==> config.mk <==
export PLATFORM = ihp-sg13g2
export DESIGN_NAME = i2c_reg_master
export DESIGN_NICKNAME = d
export VERILOG_FILES = /design/src/rtl/i2c_reg_master.sv
export SDC_FILE = /design/constraint.sdc
export NUM_CORES = 1
export LEC_CHECK = 0
export ABC_AREA = 1
export ABC_CLOCK_PERIOD_IN_PS = 3350
export BUFFER_PORTS_ARGS = -buffer_cell sg13g2_buf_4
export CORE_ASPECT_RATIO = 1.5
export CORE_MARGIN = 20
export CORE_UTILIZATION = 30
export CTS_BUF_LIST = sg13g2_buf_8
export DETAILED_ROUTE_END_ITERATION = 10
export GPL_ROUTABILITY_DRIVEN = 0
export SYNTH_ARGS = -nofsm -noshare
export SYNTH_HDL_FRONTEND = slang
export SYNTH_SLANG_ARGS = --single-unit
==> constraint.sdc <==
create_clock -name i_sys_clk -period 3.35 [get_ports i_sys_clk]
set_input_delay 0.1675 -clock i_sys_clk [delete_from_list [all_inputs] [get_ports i_sys_clk]]
set_output_delay 0.1675 -clock i_sys_clk [all_outputs]
set_load 0.03 [all_outputs]
==> src/rtl/i2c_reg_master.sv <==
// I2C register master: single-byte register write, or pointer write
// followed by repeated START and single-byte read, quarter-slot SCL timing.
module i2c_reg_master #(
  parameter int CLK_DIV = 250,
  parameter int ADDR_W  = 7
) (
  input  logic              i_sys_clk,
  input  logic              i_rst_n,
  input  logic              i_start,
  input  logic              i_rw,
  input  logic [ADDR_W-1:0] i_dev_addr,
  input  logic [7:0]        i_pointer,
  input  logic [7:0]        i_wdata,
  output logic [7:0]        o_rdata,
  output logic              o_busy,
  output logic              o_done,
  output logic              o_nack,
  output logic              o_scl_oe,
  output logic              o_sda_oe,
  input  logic              i_sda
);

  localparam logic [15:0] DIV_MAX = 16'(CLK_DIV - 1);

  typedef enum logic [3:0] {
    S_IDLE,
    S_START,
    S_ADDR,
    S_ACK_A,
    S_PTR,
    S_ACK_P,
    S_WDATA,
    S_ACK_W,
    S_RSTART,
    S_ADDR_R,
    S_ACK_R,
    S_RDATA,
    S_MNACK,
    S_STOP,
    S_DONE
  } state_t;

  state_t            r_state;
  logic [15:0]       r_div;
  logic [1:0]        r_q;
  logic [2:0]        r_bit;
  logic [7:0]        r_shift;
  logic [7:0]        r_rx;
  logic              r_rw;
  logic [ADDR_W-1:0] r_addr;
  logic [7:0]        r_ptr;
  logic [7:0]        r_wdata;
  logic              r_nack_seen;
  logic              r_sda_m;
  logic              r_sda_s;

  state_t            w_nstate;
  logic [15:0]       w_ndiv;
  logic [1:0]        w_nq;
  logic [2:0]        w_nbit;
  logic [7:0]        w_nshift;
  logic              w_scl_n;
  logic              w_sda_n;
  logic              w_in_slot;
  logic              w_div_end;
  logic              w_slot_end;
  logic              w_sample;
  logic              w_last_bit;
  logic              w_ack_st;
  logic [7:0]        w_abyte_w;
  logic [7:0]        w_abyte_r;

  assign w_abyte_w  = 8'({r_addr, 1'b0});
  assign w_abyte_r  = 8'({r_addr, 1'b1});
  assign w_in_slot  = (r_state != S_IDLE) && (r_state != S_DONE);
  assign w_div_end  = (r_div == DIV_MAX);
  assign w_slot_end = w_div_end && (r_q == 2'd3);
  assign w_sample   = w_div_end && (r_q == 2'd1);
  assign w_last_bit = (r_bit == 3'd7);
  assign w_ack_st   = (r_state == S_ACK_A) || (r_state == S_ACK_P) ||
                      (r_state == S_ACK_W) || (r_state == S_ACK_R);

  // Next slot position and state; outputs are registered from these
  always_comb begin
    w_nstate = r_state;
    w_nbit   = r_bit;
    w_nshift = r_shift;
    w_ndiv   = 16'd0;
    w_nq     = 2'd0;
    if (w_in_slot) begin
      w_ndiv = w_div_end ? 16'd0 : r_div + 16'd1;
      w_nq   = w_div_end ? r_q + 2'd1 : r_q;
    end
    if (r_state == S_IDLE) begin
      if (i_start) w_nstate = S_START;
    end else if (r_state == S_DONE) begin
      w_nstate = S_IDLE;
    end else if (w_slot_end) begin
      w_nbit = 3'd0;
      unique case (r_state)
        S_START: begin
          w_nstate = S_ADDR;
          w_nshift = w_abyte_w;
        end
        S_RSTART: begin
          w_nstate = S_ADDR_R;
          w_nshift = w_abyte_r;
        end
        S_ADDR, S_PTR, S_WDATA, S_ADDR_R, S_RDATA: begin
          w_nshift = {r_shift[6:0], 1'b0};
          w_nbit   = r_bit + 3'd1;
          if (w_last_bit) begin
            case (r_state)
              S_ADDR:   w_nstate = S_ACK_A;
              S_PTR:    w_nstate = S_ACK_P;
              S_WDATA:  w_nstate = S_ACK_W;
              S_ADDR_R: w_nstate = S_ACK_R;
              default:  w_nstate = S_MNACK;
            endcase
          end
        end
        S_ACK_A: begin
          w_nstate = r_nack_seen ? S_STOP : S_PTR;
          w_nshift = r_ptr;
        end
        S_ACK_P: begin
          if (r_nack_seen) begin
            w_nstate = S_STOP;
          end else if (r_rw) begin
            w_nstate = S_RSTART;
          end else begin
            w_nstate = S_WDATA;
            w_nshift = r_wdata;
          end
        end
        S_ACK_R: w_nstate = r_nack_seen ? S_STOP : S_RDATA;
        S_ACK_W, S_MNACK: w_nstate = S_STOP;
        S_STOP: w_nstate = S_DONE;
        default: w_nstate = S_IDLE;
      endcase
    end
  end

  // Bus drive for the quarter being entered
  always_comb begin
    w_scl_n = 1'b0;
    w_sda_n = 1'b0;
    case (w_nstate)
      S_START, S_RSTART: begin
        w_scl_n = (w_nq == 2'd3);
        w_sda_n = w_nq[1];
      end
      S_STOP: begin
        w_scl_n = (w_nq == 2'd0);
        w_sda_n = ~w_nq[1];
      end
      S_ADDR, S_PTR, S_WDATA, S_ADDR_R: begin
        w_scl_n = (w_nq == 2'd0) || (w_nq == 2'd3);
        w_sda_n = ~w_nshift[7];
      end
      S_ACK_A, S_ACK_P, S_ACK_W, S_ACK_R, S_RDATA, S_MNACK:
        w_scl_n = (w_nq == 2'd0) || (w_nq == 2'd3);
      default: ;
    endcase
  end

  always_ff @(posedge i_sys_clk or negedge i_rst_n) begin
    if (!i_rst_n) begin
      r_state     <= S_IDLE;
      r_div       <= 16'd0;
      r_q         <= 2'd0;
      r_bit       <= 3'd0;
      r_shift     <= 8'h00;
      r_rx        <= 8'h00;
      r_rw        <= 1'b0;
      r_addr      <= '0;
      r_ptr       <= 8'h00;
      r_wdata     <= 8'h00;
      r_nack_seen <= 1'b0;
      r_sda_m     <= 1'b1;
      r_sda_s     <= 1'b1;
      o_rdata     <= 8'h00;
      o_busy      <= 1'b0;
      o_done      <= 1'b0;
      o_nack      <= 1'b0;
      o_scl_oe    <= 1'b0;
      o_sda_oe    <= 1'b0;
    end else begin
      r_sda_m  <= i_sda;
      r_sda_s  <= r_sda_m;
      r_state  <= w_nstate;
      r_div    <= w_ndiv;
      r_q      <= w_nq;
      r_bit    <= w_nbit;
      r_shift  <= w_nshift;
      o_scl_oe <= w_scl_n;
      o_sda_oe <= w_sda_n;
      o_done   <= 1'b0;
      if ((r_state == S_IDLE) && i_start) begin
        r_rw        <= i_rw;
        r_addr      <= i_dev_addr;
        r_ptr       <= i_pointer;
        r_wdata     <= i_wdata;
        r_nack_seen <= 1'b0;
        o_nack      <= 1'b0;
        o_busy      <= 1'b1;
      end
      if (w_sample) begin
        if (w_ack_st && r_sda_s) r_nack_seen <= 1'b1;
        if (r_state == S_RDATA) r_rx <= {r_rx[6:0], r_sda_s};
      end
      if ((r_state == S_STOP) && w_slot_end) begin
        o_done <= 1'b1;
        o_nack <= r_nack_seen;
        if (r_rw && !r_nack_seen) o_rdata <= r_rx;
      end
      if (r_state == S_DONE) o_busy <= 1'b0;
    end
  end

endmodule

==> impl.org, run 1 <==
** Setup path
- Launch point of the worst reg-to-reg path :: r_div[0]
- Data arrival time of the critical path :: 1870 ps
- The critical path goes through inv_1 -> nor2_1 -> nand2_1 -> nor2_2 -> nand4_1 -> nand2_1 -> nand2_1 -> nor2b_1 -> nor2_1 -> nor2_1 -> nand2_1 -> nand2_1 -> nor2b_1 -> nor2b_1.
- Data on the critical path is required at its endpoint by 3450 ps.
- The most critical setup path has its startpoint at r_div[0].
- The largest single stage delay on the critical path is 400 ps.
- STA classifies the critical path endpoint as a register.
- Library cell contributing the largest single delay on the critical path :: nand4_1
- Path type of the worst setup path :: register to register
- Critical-path maximum fanout :: 8
- The worst register-to-register path ends at o_scl_oe.
- CP startpoint kind :: register
- The worst register-to-register path has a depth of 14.
- By instance count, the cell type seen most on the critical path is nand2_1.
- Register-to-Register Setup Slack :: 1580 ps

** Pwr
- Summed over all cells, the static leakage comes to just under 1000 nW.
- Combinational share of power :: 0.023
- Cell internal power was estimated by the tool at about 1.7 mW.
- Overall power consumption after layout is estimated at 2.00 mW.
- The share of total power dissipated in sequential elements is 0.657.
- Share of power burned in the clock network :: 0.320
- PwrDens :: 241 mW/mm²
- IR analysis of the VDD net gives a maximum drop of roughly 5.5 mV.
- Of the total power, the share spent switching nets is 0.142.
- The analysis attributes to net switching a power of 0.284 mW.

** Cells and area
- Area occupied by multi-input gates :: ~0.0028 mm²
- Total inserted antenna cells :: 0
- Area of all sequential standard cells :: 0.00397 mm²
- P&R area growth vs syn :: 15.9%
- Fraction of layout cells with a size suffix above 1 :: 0.145
- Filler cells :: 1516
- Nets :: 559

** Routing
- The first routing iteration left between 200 and 250 violations.
- For this run, the detailed router's first-pass iteration total came to 4.
- After detailed routing, the number of remaining DRC violations is 0.
- For this block, the via count after detailed routing is 3248.
- In the routed layout, each cell is associated on average with a via count of 5.97.
- Detailed Route WL :: 12700 µm
- Number of nets with antenna violations after detailed routing :: 0
- Routed wire per std cell :: about 23 µm

** Logic synthesis
- Most frequent cell after synthesis :: nand2_1
- Counting every net in the synthesized netlist gives just under 500.
- The share of synthesized area in the top cell type comes to 0.553.
- Count of mapped cells out of synthesis :: between 400 and 500
- Ranked by total cell area, the synthesized netlist is headed by dfrbpq_1 (55%), nand2_1 (10%), nor2_1 (5.7%), o21ai_1 (4.9%), mux2_1 (4.5%).
- The share of the Yosys chip area taken by registers is 0.553.
- Cell type contributing the most total cell area after synthesis :: dfrbpq_1
- Dominant synthesized flop cell :: dfrbpq_1
- After synthesis the netlist holds a flip-flop and latch count of 81.
- In this run, distinct cell masters in the synthesized netlist total 25.
- Combined area of all synthesized cells :: just over 0.007 mm²
- For this run, the number of Yosys warnings is 1.
- Dividing the synthesized area by the synthesized cell count gives around 16 µm².
- Most numerous cell types in the synthesized netlist :: nand2_1 (103), dfrbpq_1 (81), nor2_1 (56), inv_1 (50), o21ai_1 (39)

** Timing
- In the finished design, the share of the clock period the worst path needs comes to 0.530.
- The clock arrives with 6.08 ps of skew.
- The number of pins with negative max-slew slack in the final report came to 0.
- For the pin with the worst max-slew slack, the measured transition is roughly 460 ps.
- Minimum clock period :: 1770 ps
- The number of hold violations in the final report came to 0.
- The number of max-fanout violations in the final report came to 1.
- Max-Slew Margin vs Limit :: 0.818
- Setup repair after global routing missed its margin :: no
- Setup TNS :: 0 ps
- For this run, the top clock speed supported by timing is between 500 and 600 MHz.
- Setup violations remaining at the end of the flow were counted as 0.

** Floorplanning
- Top-level I/O count :: 41
- Initial core utilization :: 0.308
- Standard-cell rows :: 49
- The region available for standard cell placement spans 0.0233 mm².
- Full die area :: 0.0382 mm²
- Tap Count :: 0
- Floorplan die height :: roughly 230 µm
- Measured along the x axis, the die boundary spans 166 µm.

** Hold path
- The min-delay analysis places its worst path in the category input pin to register.
- Along the worst hold path, the cell count comes to 2.
- The worst hold path begins at i_sda.
- Destination of the worst hold path :: r_sda_m

** Outcome
- Result of the run :: finished with violations
- Violations in the final reports :: fanout limit

** Clocking
- Clock sink count :: 81
- Clock-pin slew was measured on the worst setup and hold paths at 30 ps.
- Later-pin clock latency in the skew report :: 230 ps
- In this run, CTS created clock tree buffers numbering 17.
- CTS hold repair buffers :: 0
- Maximum level of the CTS H-tree :: 4
- TritonCTS built the clock tree.
- Post-CTS Setup Bufs :: 0
- The cell sitting at the root of the clock tree is a buf_8.
- The clock passes through at most 2 buffers.
- Post-CTS repair changed the size of 0 cells.

** GRT
- Pin count of the biggest net entering global routing :: 17
- Antenna violations before repair :: 0
- In the global route stage, Metal2 resource usage came out at 0.125.
- Global-route wire length before repair :: between 20000 and 25000 µm
- Number of global-route vias before repair :: 3152
- For this run the aggregate overflow at the end of global routing stands at 0.
- Overall fraction of global-route tracks in use :: 0.0473
- For this run, global-route usage on Metal3 was measured as 0.0713.
- The layer flagged by global routing as most heavily used is Metal2.
- In the global route stage, Metal4 resource usage came out at 0.

** Placed design
- Buffers added on ports :: 40
- Detailed placement finished with a half-perimeter wire length of 9940 µm.

** Job
- Across the run, the number of max-cap violations was 0.
state kept, by name, indices dropped and copies added, names as in the netlist, 2 cells and up:
signal   flops
r_ptr        8
r_div       16
r_state      4
r_q          2
r_addr       7
r_bit        3
r_shift      8
r_rx         8
o_rdata      8
r_wdata      8
cell families (layout without fill, tap and decap cells):
logic type	Yosys count	count (layout)	share of synthesized area
multiplexers	18	18	0.0455
XOR/XNOR	1	1	0.00202
AND/OR/NAND/NOR	231	231	0.259
AO/OA/AOI/OAI	64	64	0.0867
flip-flops	81	81	0.553
buffers and inverters	65	149	0.0543
through the flow:
| step | worst slack (ps) | hold slack (ps) | cell area (µm²) | utilization | instances |
|---|---|---|---|---|---|
| floorplan | 2050 | 184 | 7180 | - | 460 |
| global placement | 1620 | 185 | 7840 | 0.337 | 512 |
| detailed placement | 1620 | 188 | 7840 | 0.337 | 512 |
| CTS | 1600 | 36.3 | 8320 | 0.357 | 544 |
| global route | 1380 | 27.8 | 8320 | 0.357 | 544 |
| finish | 1580 | 56.5 | 8320 | 0.357 | 544 |
area by class of cell:
| cell class | instances | area share |
|---|---|---|
| timing repair buffer | 63 | 0.0898 |
| multi-input combinational | 314 | 0.339 |
| clock inverter | 15 | 0.00981 |
| inverter | 54 | 0.0362 |
| sequential | 81 | 0.477 |
| clock buffer | 17 | 0.0482 |
worst max-delay path by stage:
stage	endpoint	slack, ps	cells past startpoint
floorplan	r_div[15]	2050	13
global placement	o_scl_oe	1620	14
detailed placement	o_scl_oe	1620	14
CTS	o_scl_oe	1600	14
global route	o_scl_oe	1380	14
finish	o_scl_oe	1580	14
per-layer routing:
| layer | part of all wire | wire (µm) | vias up |
|---|---|---|---|
| Metal1 | - | - | 1708 |
| Metal2 | 0.52 | 6570 | 1449 |
| Metal3 | 0.43 | 5470 | 88 |
| Metal4 | 0.048 | 607 | 3 |
| Metal5 | 0.0020 | 25 | - |
power by group through the flow:
stage                     Clock [mW]  Combinational, mW  Sequential (mW)
after global routing           0.703             0.0506             1.31
after floorplan                    0             0.0114             1.32
final                          0.641             0.0460             1.31
after detailed placement           0             0.0466             1.33
after CTS                      0.660             0.0468             1.31
after global placement             0             0.0457             1.33
placed cells by master (no fill, tap or decap), types with 8 or more instances in the layout:
master	netlist	layout
a21oi_1	16	16
buf_1	9	23
buf_4	1	40
buf_8	0	17
dfrbpq_1	81	81
inv_1	50	65
mux2_1	18	18
nand2_1	103	103
nand2_2	8	8
nand3_1	18	18
nor2_1	56	56
nor2b_1	10	10
nor3_1	16	16
o21ai_1	39	39
worst max-delay path, delay by kind of cell, from the launching register on:
| family | cells | cell delay [ps] |
|---|---|---|
| and+or+nand+nor | 13 | 1390 |
| DFF | 1 | 220 |
| buffers and inverters | 1 | 50 |
Power figures use the tool's default switching activity.
==> run 2, diff against run 1 <==
ABC_CLOCK_PERIOD_IN_PS = 1450   (was 3350)
clock period = 1.45 ns   (was 3.35 ns; I/O delays follow)
==> impl.org, run 2 (synthesized netlist as in run 1, its figures left out) <==
** Floorplanning
- Full die area :: 0.0382 mm² (unchanged)
- The initial standard-cell utilization of the core came to 0.308 (unchanged).
- Top-level I/O count :: 41 (unchanged)
- The die boundary width is 166 µm (unchanged).
- Floorplan die height :: 229 µm (unchanged)
- The number of placement rows came to 49 (unchanged).
- The well-tap cell count was 0 (unchanged).
- The core footprint was 0.0233 mm² (unchanged).

** GRT
- The pin count of the biggest net entering global routing was 17 (unchanged).
- Global-route wire length before repair :: 21100 µm (+4.5%)
- Leftover overflow at the end of global routing :: 0 (unchanged)
- The number of global-route vias before repair is 3407 (+8.1%).
- Overall fraction of global-route tracks in use :: 0.0482 (+0.000879)
- The initial antenna violation count came to 0 (unchanged).

** Hold path
- Worst Hold Class :: input pin to register
- The hold-critical path depth was 3 (+1).

** Setup path
- The worst setup path is launched from a register.
- Library cell contributing the largest single delay on the critical path :: dfrbpq_2
- The critical path's largest stage delay is 200 ps (-200 ps).
- The worst setup path is captured at a register.
- Cell-by-cell listing of the critical path :: inv_1 -> nor2_2 -> nand2_1 -> nor2_2 -> nand3_1 -> nor2_2 -> nand2_2 -> nand3_1 -> buf_4 -> inv_2 -> nand2_1 -> nand2_2 -> nand2_1 -> nor2b_1 -> nor2b_1
- In this run the critical register-to-register path is launched from r_div[0].
- The depth of the worst register-to-register path is 15 (+1).
- The reg-to-reg setup timing slack was 30 ps (-1540 ps).
- The data required time at the worst endpoint came to 1560 ps (-1890 ps).
- By startpoint and endpoint, the worst setup path is classified as register to register.
- The maximum fanout encountered on the critical timing path was 5 (-3).
- Reg-to-Reg End :: o_scl_oe
- Data arrival time of the critical path :: 1530 ps (-340 ps)
- Worst setup path startpoint :: r_div[0]
- Following the worst setup path forward leads to its endpoint at o_scl_oe.

** Cells and area
- The filler cell count is 1508 (-0.53%).
- The layout cell share with drive strength beyond 1 came to 0.211 (+0.0662).
- The area growth from synthesis to layout is 26.5%.
- The sequential cell area came to 0.00399 mm² (+0.46%).
- Area occupied by multi-input gates :: 0.00290 mm² (+2.7%)
- The number of nets in the layout is 630 (+13%).
- Most common cell after layout, fill and taps aside :: nand2_1
- Max reg flops :: 16 (unchanged)
- In the layout the commonest cells are nand2_1 (91), dfrbpq_1 (71), buf_1 (69).
- The count of antenna diodes in the layout was 0 (unchanged).
- Largest reg by FF count :: r_div

** Routing
- Router iterations before antenna repair :: 4 (unchanged)
- Detailed Route WL :: 13500 µm (+6.6%)
- Highest layer used for signal routing :: Metal4
- The Metal4 wirelength from detailed routing was 408 µm (-33%).
- DRC viols :: 0 (unchanged)
- The count of antenna-violating nets left after detailed routing came to 0 (unchanged).
- The routed via count was 3507 (+8.0%).
- WL Metal2 :: 7490 µm (+14%)
- The routed length on Metal3 was 5600 µm (+2.4%).
- The first-iteration detailed-routing DRC count is 217 (-2.3%).
- The wire length per cell after detailed routing is 22.0 µm (-5.7%).
- The number of vias per cell after detailed routing is 5.70 (-4.5%).

** Clocking
- The number of buffers on the longest clock path is 2 (unchanged).
- Root Buffer Master :: buf_8
- The TritonCTS sink count came to 81 (unchanged).
- The clock buffer count from CTS came to 17 (unchanged).
- Clock-pin transition on the worst setup and hold timing paths :: 30 ps (about the same)
- The H-tree depth is 4 (unchanged).
- The clock insertion delay at the later pin of the skew report is 230 ps (about the same).
- TritonCTS built the clock tree.

** Timing
- The number of hold violations in the final report was 0 (unchanged).
- Transition time of the tightest slew-check pin :: 292 ps (-165 ps)
- The number of max-fanout violations in the final report came to 1 (unchanged).
- The timing-limited maximum frequency is 706 MHz (+25%).
- Worst setup skew after layout :: 6.67 ps (+0.596 ps)
- Number of failing setup endpoints in the final timing report :: 0 (unchanged)
- Final cycle utilization of the critical path :: 0.977 (+0.447)
- Minimum clock period :: 1420 ps (-358 ps)
- Final worst slack :: 33.4 ps (-1540 ps)
- The relative slew slack was 0.884 (+0.0657).
- Setup repair after global routing could not meet its margin everywhere.
- Max-slew violations :: 0 (unchanged)

** Placed design
- The worst-case setup slack after placement was -3.96 ps (-1620 ps).
- The detailed-placement wirelength estimate came to 10400 µm (+4.9%).
- Buffers added on ports :: 40 (unchanged)

** Outcome
- Violations in the final reports :: fanout limit
- Result of the run :: finished with violations

** Pwr
- PwrDens :: 511 mW/mm² (+110%)
- The leakage power figure is 933 nW (-4.1%).
- Final total power :: 4.64 mW (+130%)
- The worst voltage drop across the vdd grid is 7.29 mV (+32%).

** Job
- Max-cap viol count :: 0 (unchanged)
run 2: cell types whose count changed in the layout (fill, tap and decap cells not counted), moves of 9 or more:
cell,before,now
nor2_1,56,47
nand2_1,103,91
dfrbpq_1,81,71
buf_2,0,10
dfrbpq_2,0,10
nand2_2,8,20
buf_1,23,69
nor2_2,7,16
run 2: critical path, delay by kind of cell (launching register included):
| family | cells | cell delay [ps] |
|---|---|---|
| simple gates | 12 | 910 |
| flops | 1 | 200 |
| buf+inv | 3 | 190 |
run 2: per-layer routing:
| metal | vias up | GRT usage |
|---|---|---|
| Metal2 | 1587 | 0.128 |
| Metal3 | 68 | 0.0712 |
| Metal4 | 0 | 0.00133 |
| Metal5 | - | 0 |
| Metal1 | 1852 | - |
run 2: area by class of cell:
class	instances	share of cell area
Sequential cell	81	0.439
Multi-Input combinational cell	314	0.319
Timing Repair Buffer	134	0.155
Clock buffer	17	0.0442
Inverter	54	0.0334
Clock inverter	15	0.00899
run 2: power by group:
group / internal [mW] / switching, mW
Clock: 0.884 / 0.592
Combinational: 0.0670 / 0.0522
Sequential: 3.03 / 0.0119
run 2: repair_timing:
action | in CTS | in global routing
resized for setup | 1 | 38
setup endpoints to repair | 2 | 32
setup buffers | 2 | 19
pin swaps | 2 | 16
endpoints found under the hold margin | 3 | 3
hold buffers | 3 | 3
run 2: how the worst min path moves through the flow:
stage | from | to | slack (ps)
6_report | i_pointer[4] | r_ptr[4] | 10
4_1_cts | i_pointer[2] | r_ptr[2] | 1
2_1_floorplan | i_sda | r_sda_m | 120
5_1_grt | i_pointer[4] | r_ptr[4] | 1
3_5_place_dp | r_sda_m | r_sda_s | 180
3_3_place_gp | r_sda_m | r_sda_s | 190
run 2: through the flow:
step	instance area [µm²]	util	TNS [ps]	hold slack, ps	cells
global route	9080	0.390	-307	1.38	615
floorplan	7180	-	0	123	460
CTS	8760	0.376	0	1.05	593
detailed placement	8210	0.352	-3.96	184	556
global placement	8200	0.352	-2.20	187	555
finish	9080	0.390	0	14.1	615
==> run 3, diff against run 2 <==
CELL_PAD_IN_SITES_DETAIL_PLACEMENT = 0   (was not set)
CELL_PAD_IN_SITES_GLOBAL_PLACEMENT = 1   (was not set)
CORE_MARGIN = 35   (was 20)
PLACE_DENSITY_LB_ADDON = 0.1   (was not set)
==> impl.org, run 3 (synthesized netlist as in run 1, its figures left out) <==
** Timing
- The ratio of final minimum period to clock period is 0.982 (+0.00478).
- Number of max-fanout violations in the final report :: 1 (unchanged)
- Number of failing setup endpoints in the final timing report :: 0 (unchanged)
- The clock period minus worst slack was 1420 ps (+6.92 ps).
- Max-slew violations :: 0 (unchanged)
- The relative slew slack is 0.892 (+0.00820).
- Worst setup skew after layout :: 7.65 ps (+0.980 ps)
- Setup repair after global routing missed its margin :: yes
- Transition time of the tightest slew-check pin :: 271 ps (-20.6 ps)
- Setup TNS :: 0 ps (unchanged)
- Final Hold Vio Count :: 0 (unchanged)
- Maximum clock frequency :: 702 MHz (-0.49%)

** Clocking
- CTS placed an instance of buf_8 at the clock tree root.
- Clock sink count :: 81 (unchanged)
- TritonCTS built the clock tree.
- The number of buffers on the longest clock path came to 2 (unchanged).
- The H-tree depth came to 4 (unchanged).
- Later-pin clock latency in the skew report :: 230 ps (about the same)
- The clock transition at the registers of the reported paths is 30 ps (about the same).
- The clock buffer count from CTS was 17 (unchanged).

** Setup path
- STA classifies the critical path startpoint as a register.
- The data required time at the worst endpoint is 1560 ps (about the same).
- The worst setup path is captured at a register.
- The signal on the critical path passes through buf_2 -> nand2_2 -> nor2b_2 -> nand2_2 -> nor2_2 -> nand2_2 -> nor2_2 -> nand2_2 -> nor2b_2 -> nand3_1 -> nor3_2 -> buf_1 -> o21ai_1 -> nor2_1.
- The most numerous cell type found on the critical path is nand2_2.
- The arrival time of the worst setup path was 1530 ps (about the same).
- Path type of the worst setup path :: register to register
- Library cell contributing the largest single delay on the critical path :: dfrbpq_2
- The critical path's largest stage delay is 190 ps (about the same).
- The maximum fanout encountered on the critical timing path is 4 (-1).

** Outcome
- Result of the run :: finished with violations
- Violations in the final reports :: fanout limit

** GRT
- The global-route wire length before repair came to 23700 µm (+12%).
- The overall global routing resource usage came to 0.0408 (-0.00736).
- Number of global-route vias before repair :: 3604 (+5.8%)
- Antenna violations before repair :: 0 (unchanged)
- The remaining global-route overflow was 0 (unchanged).
- Pin count of the biggest net entering global routing :: 17 (unchanged)

** Placed design
- Buffers added on ports :: 40 (unchanged)
- Area after DPL :: 0.00851 mm² (+3.7%)
- The detailed-placement wirelength estimate came to 12300 µm (+18%).

** Pwr
- IR drop worst, VDD :: 13.1 mV (+80%)
- The leakage power figure was 907 nW (-2.7%).
- The total power divided by cell area was 489 mW/mm² (-4.1%).

** Floorplanning
- The die boundary width was 196 µm (+18%).
- The well-tap cell count came to 0 (unchanged).
- The number of placement rows was 49 (unchanged).
- Placeable core area :: 0.0234 mm² (+0.38%)
- Top-level I/O count :: 41 (unchanged)
- Floorplan die height :: 259 µm (+13%)
- Full die area :: 0.0509 mm² (+33%)
- Initial core utilization :: 0.307 (-0.00117)

** Routing
- Total number of vias :: 3559 (+1.5%)
- The final routed DRC violation total came to 0 (unchanged).
- The routed length on Metal3 came to 6490 µm (+16%).
- Detailed Route Iter0 Violations :: 116 (-47%)
- The wire length per cell after detailed routing is 23.8 µm (+8.3%).
- The count of antenna-violating nets left after detailed routing is 0 (unchanged).
- The aggregate routed wire length was 15700 µm (+16%).
- WL Metal2 :: 8750 µm (+17%)
- Routed wire length on Metal4 :: 419 µm (+2.7%)
- Highest layer used for signal routing :: Metal5
- The number of vias per cell after detailed routing was 5.40 (-5.3%).
- The number of search-and-repair iterations in the first detailed-routing pass is 4 (unchanged).

** Job
- The max-cap violation count came to 0 (unchanged).

** Cells and area
- Max reg flops :: 16 (unchanged)
- The number of nets in the layout was 674 (+7.0%).
- Commonest cells after routing, fill and taps aside :: buf_1 (99), nand2_1 (89), dfrbpq_1 (72)
- Design Area, Final :: 0.00958 mm² (+5.5%)
- From synthesis to final layout, the design area changed by 33.4%.
- The register with the most flip-flops in the final layout is r_div.
- The library cell used most frequently in the layout, excluding fill and tap cells, is buf_1.
- The count of antenna diodes in the layout was 0 (unchanged).
- The layout cell share with drive strength beyond 1 is 0.228 (+0.0162).

** Hold path
- Worst Hold Class :: input pin to register
==> run 3: cell count changes in the layout (fill, tap and decap cells not counted), sizes merged <==
| cell | change |
|---|---|
| buf | +34 |
| dlygate4sd3 | +10 |
==> run 3: power breakdown <==
part           switching, mW  total, mW  internal, mW
logic                 0.0555      0.137        0.0810
clock network          0.630       1.51         0.884
registers             0.0107       3.04          3.03
total                  0.696       4.69          3.99
==> run 3: critical path, delay by kind of cell, from the launching register on <==
kind                   cells  cell delay, ps
AND/OR/NAND/NOR           11             870
flip-flops                 1             190
buffers and inverters      2             180
AO/OA/AOI/OAI              1              60
==> run 3: per-layer routing <==
metal | vias to the layer above | track usage
Metal5 | - | 0
Metal4 | 2 | 0
Metal3 | 50 | 0.0629
Metal2 | 1566 | 0.104
Metal1 | 1941 | -
==> run 3: final cells by class <==
| cell class | count | area [µm²] |
|---|---|---|
| Clock buffer | 17 | 401 |
| Clock inverter | 15 | 81.6 |
| Fill cell | 1520 | 13800 |
| Inverter | 54 | 307 |
| Multi-Input combinational cell | 314 | 2970 |
| Sequential cell | 81 | 3980 |
| Timing Repair Buffer | 178 | 1840 |
==> run 3: what timing repair did <==
| action | in CTS | in global routing |
|---|---|---|
| hold buffers | 7 | 9 |
| setup endpoints to repair | 19 | 33 |
| pin swaps | 0 | 23 |
| setup buffers | 0 | 20 |
| endpoints found under the hold margin | 7 | 9 |
| gates resized for setup | 5 | 52 |
==> run 3: worst paths after layout <==
path / from / endpoint / slack (ps) / depth (start not counted)
setup reg to reg: r_div[1] / r_div[14] / 30 / 14
hold reg to reg: r_sda_m / r_sda_s / 190 / 0
max in group asynchronous: i_rst_n / r_rx[7] / 860 / 3
hold / removal: i_dev_addr[6] / r_addr[6] / 30 / 2
setup / recovery: r_div[1] / r_div[14] / 30 / 14
min in group asynchronous: i_rst_n / r_wdata[7] / 50 / 1
==> run 3: metrics by stage <==
stage          utilization  worst slack, ps  total power, mW  hold WS, ps  instances
2_1_floorplan            -              147             3.09          123        460
3_3_place_gp         0.364             -111             3.17          185        592
3_5_place_dp         0.364            -73.6             3.17          184        592
4_1_cts              0.390             1.91             4.73         4.56        631
5_1_grt              0.410             -104             4.83         11.2        659
6_report             0.410             26.4             4.69         32.1        659
